===== src/rtl/scr_base_l3_bk_tp_d0.sv =====
// L3 bank tag pipe D0: arbitrates request sources, filters in-flight set hazards,
// issues the tag read for the winner and registers it into the D0->D1 pipe register.
module scr_base_l3_bk_tp_d0 #(
  parameter int N_SRC     = 3,
  parameter int ADDR_W    = 40,
  parameter int ID_W      = 8,
  parameter int OP_W      = 4,
  parameter int SET_W     = 10,
  parameter int OFFS_W    = 6,
  parameter int STARVE_TH = 4
) (
  input  logic                     rst_n,
  input  logic                     clk,
  input  logic [N_SRC-1:0]         src_req_vld,
  output logic [N_SRC-1:0]         src_req_rdy,
  input  logic [N_SRC*ADDR_W-1:0]  src_req_addr,
  input  logic [N_SRC*ID_W-1:0]    src_req_id,
  input  logic [N_SRC*OP_W-1:0]    src_req_op,
  input  logic                     set_blk_vld,
  input  logic [SET_W-1:0]         set_blk_idx,
  output logic                     tag_rd_en,
  output logic [SET_W-1:0]         tag_rd_set,
  output logic                     d1_vld,
  input  logic                     d1_rdy,
  output logic [ADDR_W-1:0]        d1_addr,
  output logic [ID_W-1:0]          d1_id,
  output logic [OP_W-1:0]          d1_op,
  output logic [N_SRC-1:0]         d1_src
);

  localparam int CNT_W = $clog2(STARVE_TH + 1);
  localparam int PTR_W = $clog2(N_SRC);

  logic [N_SRC-1:0] elig;
  logic [N_SRC-1:0] grant;
  logic             adv;
  logic             found;
  logic [SET_W-1:0] src_set [N_SRC];

  logic [PTR_W-1:0] rr_q, rr_d;
  logic [CNT_W-1:0] cnt_q [1:N_SRC-1];
  logic [CNT_W-1:0] cnt_d [1:N_SRC-1];

  logic              d1_vld_q, d1_vld_d;
  logic [ADDR_W-1:0] d1_addr_q, d1_addr_d;
  logic [ID_W-1:0]   d1_id_q, d1_id_d;
  logic [OP_W-1:0]   d1_op_q, d1_op_d;
  logic [N_SRC-1:0]  d1_src_q, d1_src_d;

  assign adv = !d1_vld_q || d1_rdy;

  always_comb begin
    for (int i = 0; i < N_SRC; i++) begin
      src_set[i] = src_req_addr[i*ADDR_W + OFFS_W +: SET_W];
      elig[i]    = src_req_vld[i] && !(set_blk_vld && (src_set[i] == set_blk_idx));
    end
  end

  // Priority: starved external source, then replay source 0, then round-robin from rr_q.
  always_comb begin
    int j;
    grant = '0;
    found = 1'b0;
    j     = 0;
    if (rst_n && adv) begin
      for (int i = 1; i < N_SRC; i++) begin
        if (!found && elig[i] && (cnt_q[i] == CNT_W'(STARVE_TH))) begin
          grant[i] = 1'b1;
          found    = 1'b1;
        end
      end
      if (!found && elig[0]) begin
        grant[0] = 1'b1;
        found    = 1'b1;
      end
      for (int k = 0; k < N_SRC - 1; k++) begin
        j = int'(rr_q) + k;
        if (j > N_SRC - 1) j = j - (N_SRC - 1);
        if (!found && elig[j]) begin
          grant[j] = 1'b1;
          found    = 1'b1;
        end
      end
    end
  end

  always_comb begin
    tag_rd_set = '0;
    for (int i = 0; i < N_SRC; i++) begin
      if (grant[i]) tag_rd_set = src_set[i];
    end
  end

  assign src_req_rdy = grant;
  assign tag_rd_en   = |grant;

  always_comb begin
    rr_d = rr_q;
    for (int i = 1; i < N_SRC; i++) begin
      if (grant[i]) rr_d = (i == N_SRC - 1) ? PTR_W'(1) : PTR_W'(i + 1);
      if (!src_req_vld[i] || grant[i]) begin
        cnt_d[i] = '0;
      end else if (adv && elig[i] && (cnt_q[i] != CNT_W'(STARVE_TH))) begin
        cnt_d[i] = cnt_q[i] + 1'b1;
      end else begin
        cnt_d[i] = cnt_q[i];
      end
    end
  end

  always_comb begin
    d1_vld_d  = d1_vld_q;
    d1_addr_d = d1_addr_q;
    d1_id_d   = d1_id_q;
    d1_op_d   = d1_op_q;
    d1_src_d  = d1_src_q;
    if (|grant) begin
      d1_vld_d = 1'b1;
      d1_src_d = grant;
      for (int i = 0; i < N_SRC; i++) begin
        if (grant[i]) begin
          d1_addr_d = src_req_addr[i*ADDR_W +: ADDR_W];
          d1_id_d   = src_req_id[i*ID_W +: ID_W];
          d1_op_d   = src_req_op[i*OP_W +: OP_W];
        end
      end
    end else if (d1_rdy) begin
      d1_vld_d = 1'b0;
    end
  end

  always_ff @(posedge clk or negedge rst_n) begin
    if (!rst_n) begin
      rr_q      <= PTR_W'(1);
      d1_vld_q  <= 1'b0;
      d1_addr_q <= '0;
      d1_id_q   <= '0;
      d1_op_q   <= '0;
      d1_src_q  <= '0;
      for (int i = 1; i < N_SRC; i++) cnt_q[i] <= '0;
    end else begin
      rr_q      <= rr_d;
      d1_vld_q  <= d1_vld_d;
      d1_addr_q <= d1_addr_d;
      d1_id_q   <= d1_id_d;
      d1_op_q   <= d1_op_d;
      d1_src_q  <= d1_src_d;
      for (int i = 1; i < N_SRC; i++) cnt_q[i] <= cnt_d[i];
    end
  end

  assign d1_vld  = d1_vld_q;
  assign d1_addr = d1_addr_q;
  assign d1_id   = d1_id_q;
  assign d1_op   = d1_op_q;
  assign d1_src  = d1_src_q;

endmodule


===== config.mk =====
export PLATFORM = asap7
export DESIGN_NAME = scr_base_l3_bk_tp_d0
export DESIGN_NICKNAME = d
export VERILOG_FILES = /design/src/rtl/scr_base_l3_bk_tp_d0.sv
export SDC_FILE = /design/constraint.sdc
export NUM_CORES = 1
export LEC_CHECK = 0
export BUFFER_PORTS_ARGS = -buffer_cell BUFx2_ASAP7_75t_R
export CORE_MARGIN = 1
export CORE_UTILIZATION = 50
export CORNER = BC
export CTS_CLUSTER_DIAMETER = 10
export DETAILED_ROUTE_END_ITERATION = 6
export PLACE_DENSITY_LB_ADDON = 0.25
export SLEW_MARGIN = 10
export SYNTH_ARGS = -nofsm -noshare
export SYNTH_HDL_FRONTEND = slang
export SYNTH_SLANG_ARGS = --single-unit
export TNS_END_PERCENT = 100

===== constraint.sdc =====
# times in ps, capacitances in fF
create_clock -name clk -period 440 [get_ports clk]
set_input_delay 44 -clock clk [delete_from_list [all_inputs] [get_ports clk]]
set_output_delay 44 -clock clk [all_outputs]
set_load 2 [all_outputs]

# ---- Word-level counts from Yosys, hierarchy flattened
# Index checks and enable logic that the tools add are counted.
# W data, S select, Z words.
dict set report word_totals {
  ff_bits 64
  out_inout_bits 70
  wordCells 117
}
dict set report op_classes {
  add_sub_neg 5
  order_cmp 6
  n_eq_ne 7
  muxes 50
  n_bitwise 2
  n_reduce_logical 39
}
# op n
set op_table {}
lappend op_table {{$mux W32} 4}
lappend op_table {{$mux W40} 3}
lappend op_table {{$ge A32 B1 Y1 const B} 2}
lappend op_table {{$lt A32 B4 Y1 const B} 2}
lappend op_table {{$eq A10 B10 Y1} 3}
lappend op_table {{$mux W10} 3}
lappend op_table {{$mux W3} 8}
lappend op_table {{$mux W8} 3}
lappend op_table {{$mux W1} 20}
lappend op_table {{$logic_and A1 B1 Y1} 19}
lappend op_table {{$mux W4} 3}
lappend op_table {{$logic_not A1 Y1} 10}
lappend op_table {{$reduce_bool A2 Y1} 4}
lappend op_table {{$add A3 B1 Y3 const B} 2}
lappend op_table {{$eq A3 B3 Y1 const B} 2}
lappend op_table {{$ne A3 B3 Y1 const B} 2}
lappend op_table {{$or A3 B3 Y3} 2}
lappend op_table {{$bmux W1 S2} 2}
lappend op_table {{$demux W1 S2} 2}
lappend op_table {{$mux W2} 2}
lappend op_table {{$sub A3 B2 Y4 const B} 1}
lappend op_table {{$add A2 B1 Y3 const B} 1}
lappend op_table {{$gt A3 B2 Y1 const B} 1}
lappend op_table {{$logic_or A1 B1 Y1} 3}
lappend op_table {{5 further kinds} 5}

# ---- Depth between registers and ports, before layout
# Gate-level depths: netlist (run 1).
dict set report depth {
  ltp_word 27
  depth_mapped 10
  mapped_depth_nobuf 8
}

# ---- Worst setup path before layout (run 1)
# Ideal clock, no wire load.
dict set report synth_path {
  path_type {in2out}
  from {input set_blk_idx[8]}
  to {output tag_rd_set[3]}
  arrival_ps 234.9
  setup_slack_ps 161.1
  cell_stages 9
  path_buffers 1
  path_cell_list {XOR2x2 > OR3x1 > OA31x2 > OA21x2 > OAI21x1 > NAND2x1 > INVx2 > BUFx3 > AO222x2}
}
dict set report synth_via {
  elab_chain_cells 27
  word_cells_on_any_way 49
  cone_classes {eq/ne (3); mux (25); bitwise (2); reduce/logical (19)}
}
# element line
set synth_lines {}
lappend synth_lines {{start, declared} 20} ;# input logic [SET_W-1:0] set_blk_idx,
lappend synth_lines {{$eq A10 B10 Y1} 55} ;# elig[i] = src_req_vld[i] && !(set_blk_vld && (src_set[i] == set_blk_idx));
lappend synth_lines {{$logic_and A1 B1 Y1} 55}
lappend synth_lines {{$logic_not A1 Y1} 55}
lappend synth_lines {{$logic_and A1 B1 Y1} 55}
lappend synth_lines {{$logic_and A1 B1 Y1} 67} ;# if (!found && elig[i] && (cnt_q[i] == CNT_W'(STARVE_TH))) begin
lappend synth_lines {{$mux W1} 67}
lappend synth_lines {{$mux W1} 65} ;# if (rst_n && adv) begin
lappend synth_lines {{$logic_not A1 Y1} 67}
lappend synth_lines {{(+10 left out)} --}
lappend synth_lines {{$mux W1} 79} ;# if (!found && elig[j]) begin
lappend synth_lines {{$mux W1} 65}
lappend synth_lines {{$logic_not A1 Y1} 79}
lappend synth_lines {{$logic_and A1 B1 Y1} 79}
lappend synth_lines {{$mux W3 *} 79}
lappend synth_lines {{$mux W3 *} 65}
lappend synth_lines {{$mux W10 (2 in series)} 90} ;# if (grant[i]) tag_rd_set = src_set[i];
lappend synth_lines {{$mux W10 *} 90}
lappend synth_lines {{end, declared} 22} ;# output logic [SET_W-1:0] tag_rd_set,
# Every way passes the cells marked *; elsewhere a longest branch is shown, timed or not. The select of a mux whose other input is x is not followed.

# ---- Worst setup path after layout (run 1)
dict set report layout_path {
  from {register cnt_q[3] (netlist name)}
  to {output tag_rd_set[2]}
}
dict set report layout_via {
  elab_chain_cells 24
  word_cells_on_any_way 32
  cone_classes {eq/ne (1); mux (19); bitwise (2); reduce/logical (10)}
}
# element line
set layout_lines {}
lappend layout_lines {{start, declared} 41} ;# logic [CNT_W-1:0] cnt_q [1:N_SRC-1];
lappend layout_lines {{$eq A3 B3 Y1 *} 67}
lappend layout_lines {{$logic_and A1 B1 Y1 *} 67}
lappend layout_lines {{$mux W1 *} 67}
lappend layout_lines {{$mux W1 *} 65}
lappend layout_lines {{$logic_not A1 Y1} 67}
lappend layout_lines {{$logic_and A1 B1 Y1 (2 in series)} 67}
lappend layout_lines {{$mux W1} 67}
lappend layout_lines {{$mux W1} 65}
lappend layout_lines {{(+6 left out)} --}
lappend layout_lines {{$mux W1} 79}
lappend layout_lines {{$mux W1} 65}
lappend layout_lines {{$logic_not A1 Y1} 79}
lappend layout_lines {{$logic_and A1 B1 Y1} 79}
lappend layout_lines {{$mux W3 *} 79}
lappend layout_lines {{$mux W3 *} 65}
lappend layout_lines {{$mux W10 (2 in series)} 90}
lappend layout_lines {{$mux W10 *} 90}
# Marked as above.

==> run summary, run 1 <==
final worst path period need - 387 ps
layout cell share with drive strength beyond 1 - 46.7%
clk buf depth - 2
Detail Placement HPWL - 1.29 mm
area share of and/or/nand/nor cells after synthesis - 6.92%
classification of the worst-slack hold path - input port to flip-flop
data required time at the worst endpoint - 396 ps
Cell Rows - 40
vias post-DR - 5434
pre-CTS worst setup slack - 71.8 ps
Register-to-Register Setup Slack - 114 ps
worst reg2reg startpoint - d1_vld
width of the die - 12.9 um
Worst setup startpoint - cnt_q[3]
CP Max Fanout - 31
Detailed Route WL - 1.67 mm
number of nets in the layout - 858
kind of end point of the critical path - output port
Synth Register Bits - 64
Power per Cell Area - 11200 nW/um^2
endpoint of the worst register-to-register path - d1_addr[5]
overall routing resource usage - 11.8%
Post-Synthesis Cell Area - 59.6 sq um
max_cap viols - 0
Synth async-reset ratio - 100%
via count of the first global-routing pass - 5176
Cells after Synth - 395
top sig layer - M5
setup clock skew after layout - 3.18 ps
P_leak - 39.1 nW
leading post-synthesis cells by instance count - INVx1, DFFASRHQNx1, AO221x1
Compound-Gate Fraction of Synth Area - 33.5%
average wire length per cell after detail routing - 2.17 um
largest family of logic cells by synthesized area - compound AO/OA/AOI/OAI gates
Yosys top cell by area - DFFASRHQNx1
final antenna diode count - 0
clock transition time at the flip-flop clock pins of the worst setup and hold paths - 17 ps
worst vdd rail ir drop - 5.86 mV
count of different cell masters after synthesis - 28
count of hold buffers inserted by post-cts repair - 0
DRT iter0 DRCs - 217
unrepaired setup endpoints after global routing - no
crit start category - flip-flop
fraction of synthesized cell area taken by the top area cell type - 40.7%
relative max-transition margin - 36.6%
Via-to-Cell Ratio - 7.06
Port-buffer cells - 242
depth of the worst register-to-register path - 9
fin. max-slew vios - 0
Yosys warnings - 1
smallest setup slack after layout - 53.2 ps
routability congestion estimate - 0.576
parity-gate share of the synthesized area counting xor and xnor cells - 8.88%
count of endpoints failing hold in the final timing report - 0
maximum number of pins on one net before global-route repair - 79
I/O pin cnt - 243
fin area - 82.4 sq um
antenna-violating nets left - 0
clock tree from TritonCTS - built
floorplan die height - 12.9 um
top area cells in the synthesized netlist - DFFASRHQNx1, AO221x1, AO22x1, XOR2x2, INVx1
post-cts sizing count - 0
TritonRoute pass-1 iters - 4
arithmetic-cell share of the synthesized area counting full adders, half adders and majority gates - 0%
effective utilization at floorplan - 50.8%
fraction of the yosys area taken by sequential cells - 40.7%
final setup fails - 0
data arrival time of the critical path - 343 ps
Tightest Pin Transition - 203 ps
Root Buffer Master - BUFx4
post-CTS setup-driven buffer insertion count - 0
M3 wire length - 745 um
M2 WL - 520 um
Mapped Avg Cell Area - 0.151 sq um
remaining global-route overflow - 0
die area - 167 sq um
global-route wire length before repair - 2.53 mm
core box area - 117 sq um
instance area at placement - 80.5 sq um
count of clock tree sinks - 64
Area Overhead vs Synth - 38.3%
H-tree depth - 3
outcome - finished clean
Post-synth top flop - DFFASRHQNx1
endpoint of the worst setup timing path - tag_rd_set[2]
clock network latency to the later pin of the worst-skew pair - 46 ps
maximum clock frequency - 2590 MHz
most frequent cell after synthesis - INVx1
critical path class - flip-flop to output port
routed length on M4 - 298 um
Tcrit/Tclk final - 87.9%
hold path start - src_req_vld[1]
setup TNS after final layout - 0 ps
number of buffers created by CTS - 9
number of DRC violations after detailed routing - 0
final core utilization - 70.3%
cell families after synthesis:
family / Yosys count
AOI/OAI and AO/OA: 141
and+or+nand+nor: 45
other: 1
DFF: 64
buffers and inverters: 111
xor gates and xnor gates: 33
sequential cells by signal, summed over array words and instances, names as in the netlist:
signal	count
d1_vld	1
cnt_q	6
d1_id	8
d1_src	3
rr_q	2
d1_addr	40
d1_op	4
placed cells by master, fill, tap and decap left out, drive strengths merged, types with 6 or more instances in the layout:
| master | instances |
|---|---|
| OR4 | 6 |
| TIEHI | 64 |
| BUF | 262 |
| AO221 | 52 |
| DFFASRHQN | 64 |
| AND3 | 16 |
| AOI22 | 20 |
| INV | 81 |
| XOR2 | 32 |
| AO222 | 10 |
| OR3 | 6 |
| NAND2 | 7 |
| AO22 | 42 |
worst min path at each step:
stage / slack (ps) / depth (start not counted) / end
floorplan: 18 / 0 / rr_q[0]
CTS: 9 / 2 / cnt_q[4]
finish: 11 / 2 / cnt_q[4]
global placement: 38 / 1 / d1_addr[7]
detailed placement: 39 / 1 / d1_addr[14]
global route: 8 / 2 / cnt_q[5]
routing by layer:
metal,up-vias,GRT usage (%)
M6,0,0
M5,0,4.75
M7,-,0
M4,135,5.51
M1,1973,-
M2,2796,26.1
M3,530,22.1
power breakdown:
group	total [W]	internal, W	switching (W)	leakage (nW)
Combinational	0.000408	0.000197	0.000211	30.2
Sequential	0.000335	0.000302	0.0000326	7.37
Clock	0.000179	0.0000965	0.0000821	1.53
critical path, cell delays in order, from the launching register on:
cell and delay (ps):
DFFASRHQNx1 52, INVx1 11, OR3x1 25, INVx1 9, AOI21x1 26, AND2x2 36
NAND2x1 31, INVx2 37, AO222x2 42, BUFx2 17
stage by stage:
step                      std cells  hold slack [ps]  total power (W)
after floorplan                 458             18.2         0.000594
after global placement          754             38.4         0.000743
after detailed placement        754             38.6         0.000747
after CTS                       770             9.26         0.000924
after global routing            770             7.85         0.000952
final                           770             10.5         0.000921
cell type report:
class                   instances  area, sq um
repair buffers                249         18.3
multi-input cells             219         29.4
inverters                      78         3.43
tie cells                      64         2.80
well taps                      80         2.33
fillers                       618         34.8
flip-flops and latches         64         24.3
clock inverters                 3        0.262
clock buffers                  13         1.63
No activity file was read; power rests on OpenSTA's default activity.
==> run 2: changes to the inputs <==
- CORE_UTILIZATION: 50 -> 44
- CTS_BUF_LIST: unset -> BUFx8_ASAP7_75t_R
- clock period: 440 -> 330 ps (I/O delays scaled with it)
==> run 2 against run 1 <==
Effect of this change:
- sequential power increased by 33%
- worst setup slack worse by 33 ps
- utilization is 7.2 points lower
- clock power up 35%
- first-iteration DRC count decreased by 12%
- worst hold slack lost 3.9 ps
- combinational power increased by 35%
- sequential cell count stayed put
- count of clock-buffer cells in the layout down 3
- global-route usage shrank 0.51 points
- routed wire length up 4.7%
==> run summary, run 2 (synthesis results as in run 1) <==
outcome - finished clean
clock network latency to the later pin of the worst-skew pair - 40 ps (-6 ps)
remaining global-route overflow - 0 (unchanged)
routability congestion estimate - 0.601 (+4.4%)
vias post-DR - 5539 (+1.9%)
global-route wire length before repair - 2.61 mm (+3.2%)
crit start category - flip-flop
DRT iter0 DRCs - 191 (-12%)
Area Overhead vs Synth - 39.4%
number of fill cells - 678 (+9.7%)
CP Max Fanout - 64 (+110%)
TritonRoute pass-1 iters - 4 (unchanged)
count of clock tree sinks - 64 (unchanged)
core box area - 132 sq um (+12%)
sequential cell area - 24.3 sq um (unchanged)
floorplan die height - 13.6 um (+5.6%)
routed length on M4 - 306 um (+2.7%)
unrepaired setup endpoints after global routing - no
clk buf depth - 2 (unchanged)
Largest stage delay, worst path - 42 ps (-10 ps)
Tightest Pin Transition - 144 ps (-59.3 ps)
count of hold buffers inserted by post-cts repair - 0 (unchanged)
data arrival time of the critical path - 277 ps (-66 ps)
setup TNS after final layout - 0 ps (unchanged)
M2 WL - 551 um (+6.0%)
antenna-violating nets left - 0 (unchanged)
Power per Cell Area - 14900 nW/um^2 (+33%)
data required time at the worst endpoint - 297 ps (-99 ps)
crit path max-delay cell type - DFFASRHQNx1
worst vdd rail ir drop - 4.40 mV (-25%)
Detailed Route WL - 1.75 mm (+4.7%)
critical path class - flip-flop to output port
maximum number of pins on one net before global-route repair - 72 (-8.9%)
max_cap viols - 0 (unchanged)
die area - 186 sq um (+11%)
smallest setup slack after layout - 19.7 ps (-33.4 ps)
Detail Placement HPWL - 1.33 mm (+2.9%)
setup clock skew after layout - 2.71 ps (-0.470 ps)
number of nets in the layout - 863 (+0.58%)
Root Buffer Master - BUFx8
average wire length per cell after detail routing - 2.25 um (+3.9%)
Via-to-Cell Ratio - 7.14 (+1.1%)
effective utilization at floorplan - 45.3% (-5.6 points)
Port-buffer cells - 242 (unchanged)
most frequent standard cell in the layout excluding fill and tap cells - BUFx2
layout cell share with drive strength beyond 1 - 46.7% (about the same)
number of buffers created by CTS - 9 (unchanged)
kind of end point of the critical path - output port
P_leak - 39.7 nW (+1.6%)
number of DRC violations after detailed routing - 0 (unchanged)
fin. max-slew vios - 0 (unchanged)
maximum clock frequency - 3220 MHz
final antenna diode count - 0 (unchanged)
pre-CTS worst setup slack - 21.2 ps (-50.7 ps)
I/O pin cnt - 243 (unchanged)
H-tree depth - 3 (unchanged)
count of endpoints failing hold in the final timing report - 0 (unchanged)
clock transition time at the flip-flop clock pins of the worst setup and hold paths - 11 ps (-5 ps)
final worst path period need - 310 ps
Cell Rows - 42 (+5.0%)
Tcrit/Tclk final - 94.0%
M3 wire length - 752 um (+0.94%)
multi-input logic area - 29.4 sq um (+0.20%)
cell-by-cell listing of the critical path - OR2x2, AND2x2, INVx1, AOI21x1, BUFx3, AND3x1, BUFx6f, AO222x2, BUFx2
clock tree from TritonCTS - built
via count of the first global-routing pass - 5218 (+0.81%)
classification of the worst-slack hold path - input port to flip-flop
relative max-transition margin - 55.2% (+19 points)
Largest register FFs - 40 (unchanged)
final setup fails - 0 (unchanged)
Pwr Total - 0.00124 W (+34%)
overall routing resource usage - 11.3% (-0.51 points)
width of the die - 13.6 um (+5.6%)
commonest non-fill, non-tap cells in the layout - BUFx2, INVx1, DFFASRHQNx1, TIEHIx1, AO221x1
==> run 2: changes by cell type in the layout (fill, tap and decap cells not counted), moves of 2 or more <==
| cell | previous run | this run |
|---|---|---|
| BUFx4 | 9 | 0 |
| BUFx8 | 1 | 10 |
| BUFx3 | 6 | 10 |
| BUFx12 | 2 | 0 |
| INVx1 | 77 | 79 |
==> run 2: stage by stage <==
step           instance area, sq um  hold slack [ps]  util [%]  cells
2_1_floorplan                  62.3             7.21         -    458
3_3_place_gp                   81.1             38.4      61.6    763
3_5_place_dp                   81.1             38.5      61.6    763
4_1_cts                        83.0             6.27      63.1    776
5_1_grt                        83.1             5.87      63.1    776
6_report                       83.1             6.67      63.1    776
==> run 2: power by group <==
part           switching, W  leakage, nW  total (W)  internal (W)
registers         0.0000430         7.37   0.000447      0.000404
clock network      0.000102         1.60   0.000242      0.000139
logic              0.000284         30.7   0.000550      0.000266
total              0.000429         39.7    0.00124      0.000809
==> run 2: final timing paths <==
path                                start            end  slack (ps)  cells after the start
max in group asynchronous           rst_n        rr_q[0]         239                      2
setup reg to reg                 cnt_q[3]    d1_addr[32]          59                      9
hold / removal             src_req_vld[2]       cnt_q[2]           7                      2
setup / recovery                   d1_vld  tag_rd_set[0]          20                      9
min in group asynchronous           rst_n       cnt_q[4]          33                      2
hold reg to reg                d1_addr[7]     d1_addr[7]          39                      1
==> run 2: routing by layer <==
| metal | global-route usage, % | up-vias |
|---|---|---|
| M1 | - | 1980 |
| M2 | 24.5 | 2850 |
| M3 | 20.9 | 570 |
| M4 | 5.07 | 137 |
| M5 | 5.35 | 2 |
| M6 | 0 | 0 |
| M7 | 0 | - |
==> run 2: what timing repair did <==
item	4_1_cts	5_1_grt
setup buffers	0	0
resized for setup	0	2
setup endpoints to repair	0	10
==> run 2: critical path: cells and delay by family (launching register included) <==
kind                   cells  cell delay (ps)
buffers and inverters      4               75
flip-flops                 1               42
AO/OA/AOI/OAI              2               40
AND/OR/NAND/NOR            3               72
==> run 2: cell type report <==
type                    count  area share, %
well taps                  84           2.95
tie cells                  64           3.37
inverters                  78           4.14
multi-input cells         219           35.4
clock buffers              10           2.11
clock inverters             3          0.193
flip-flops and latches     64           29.2
repair buffers            254           22.6
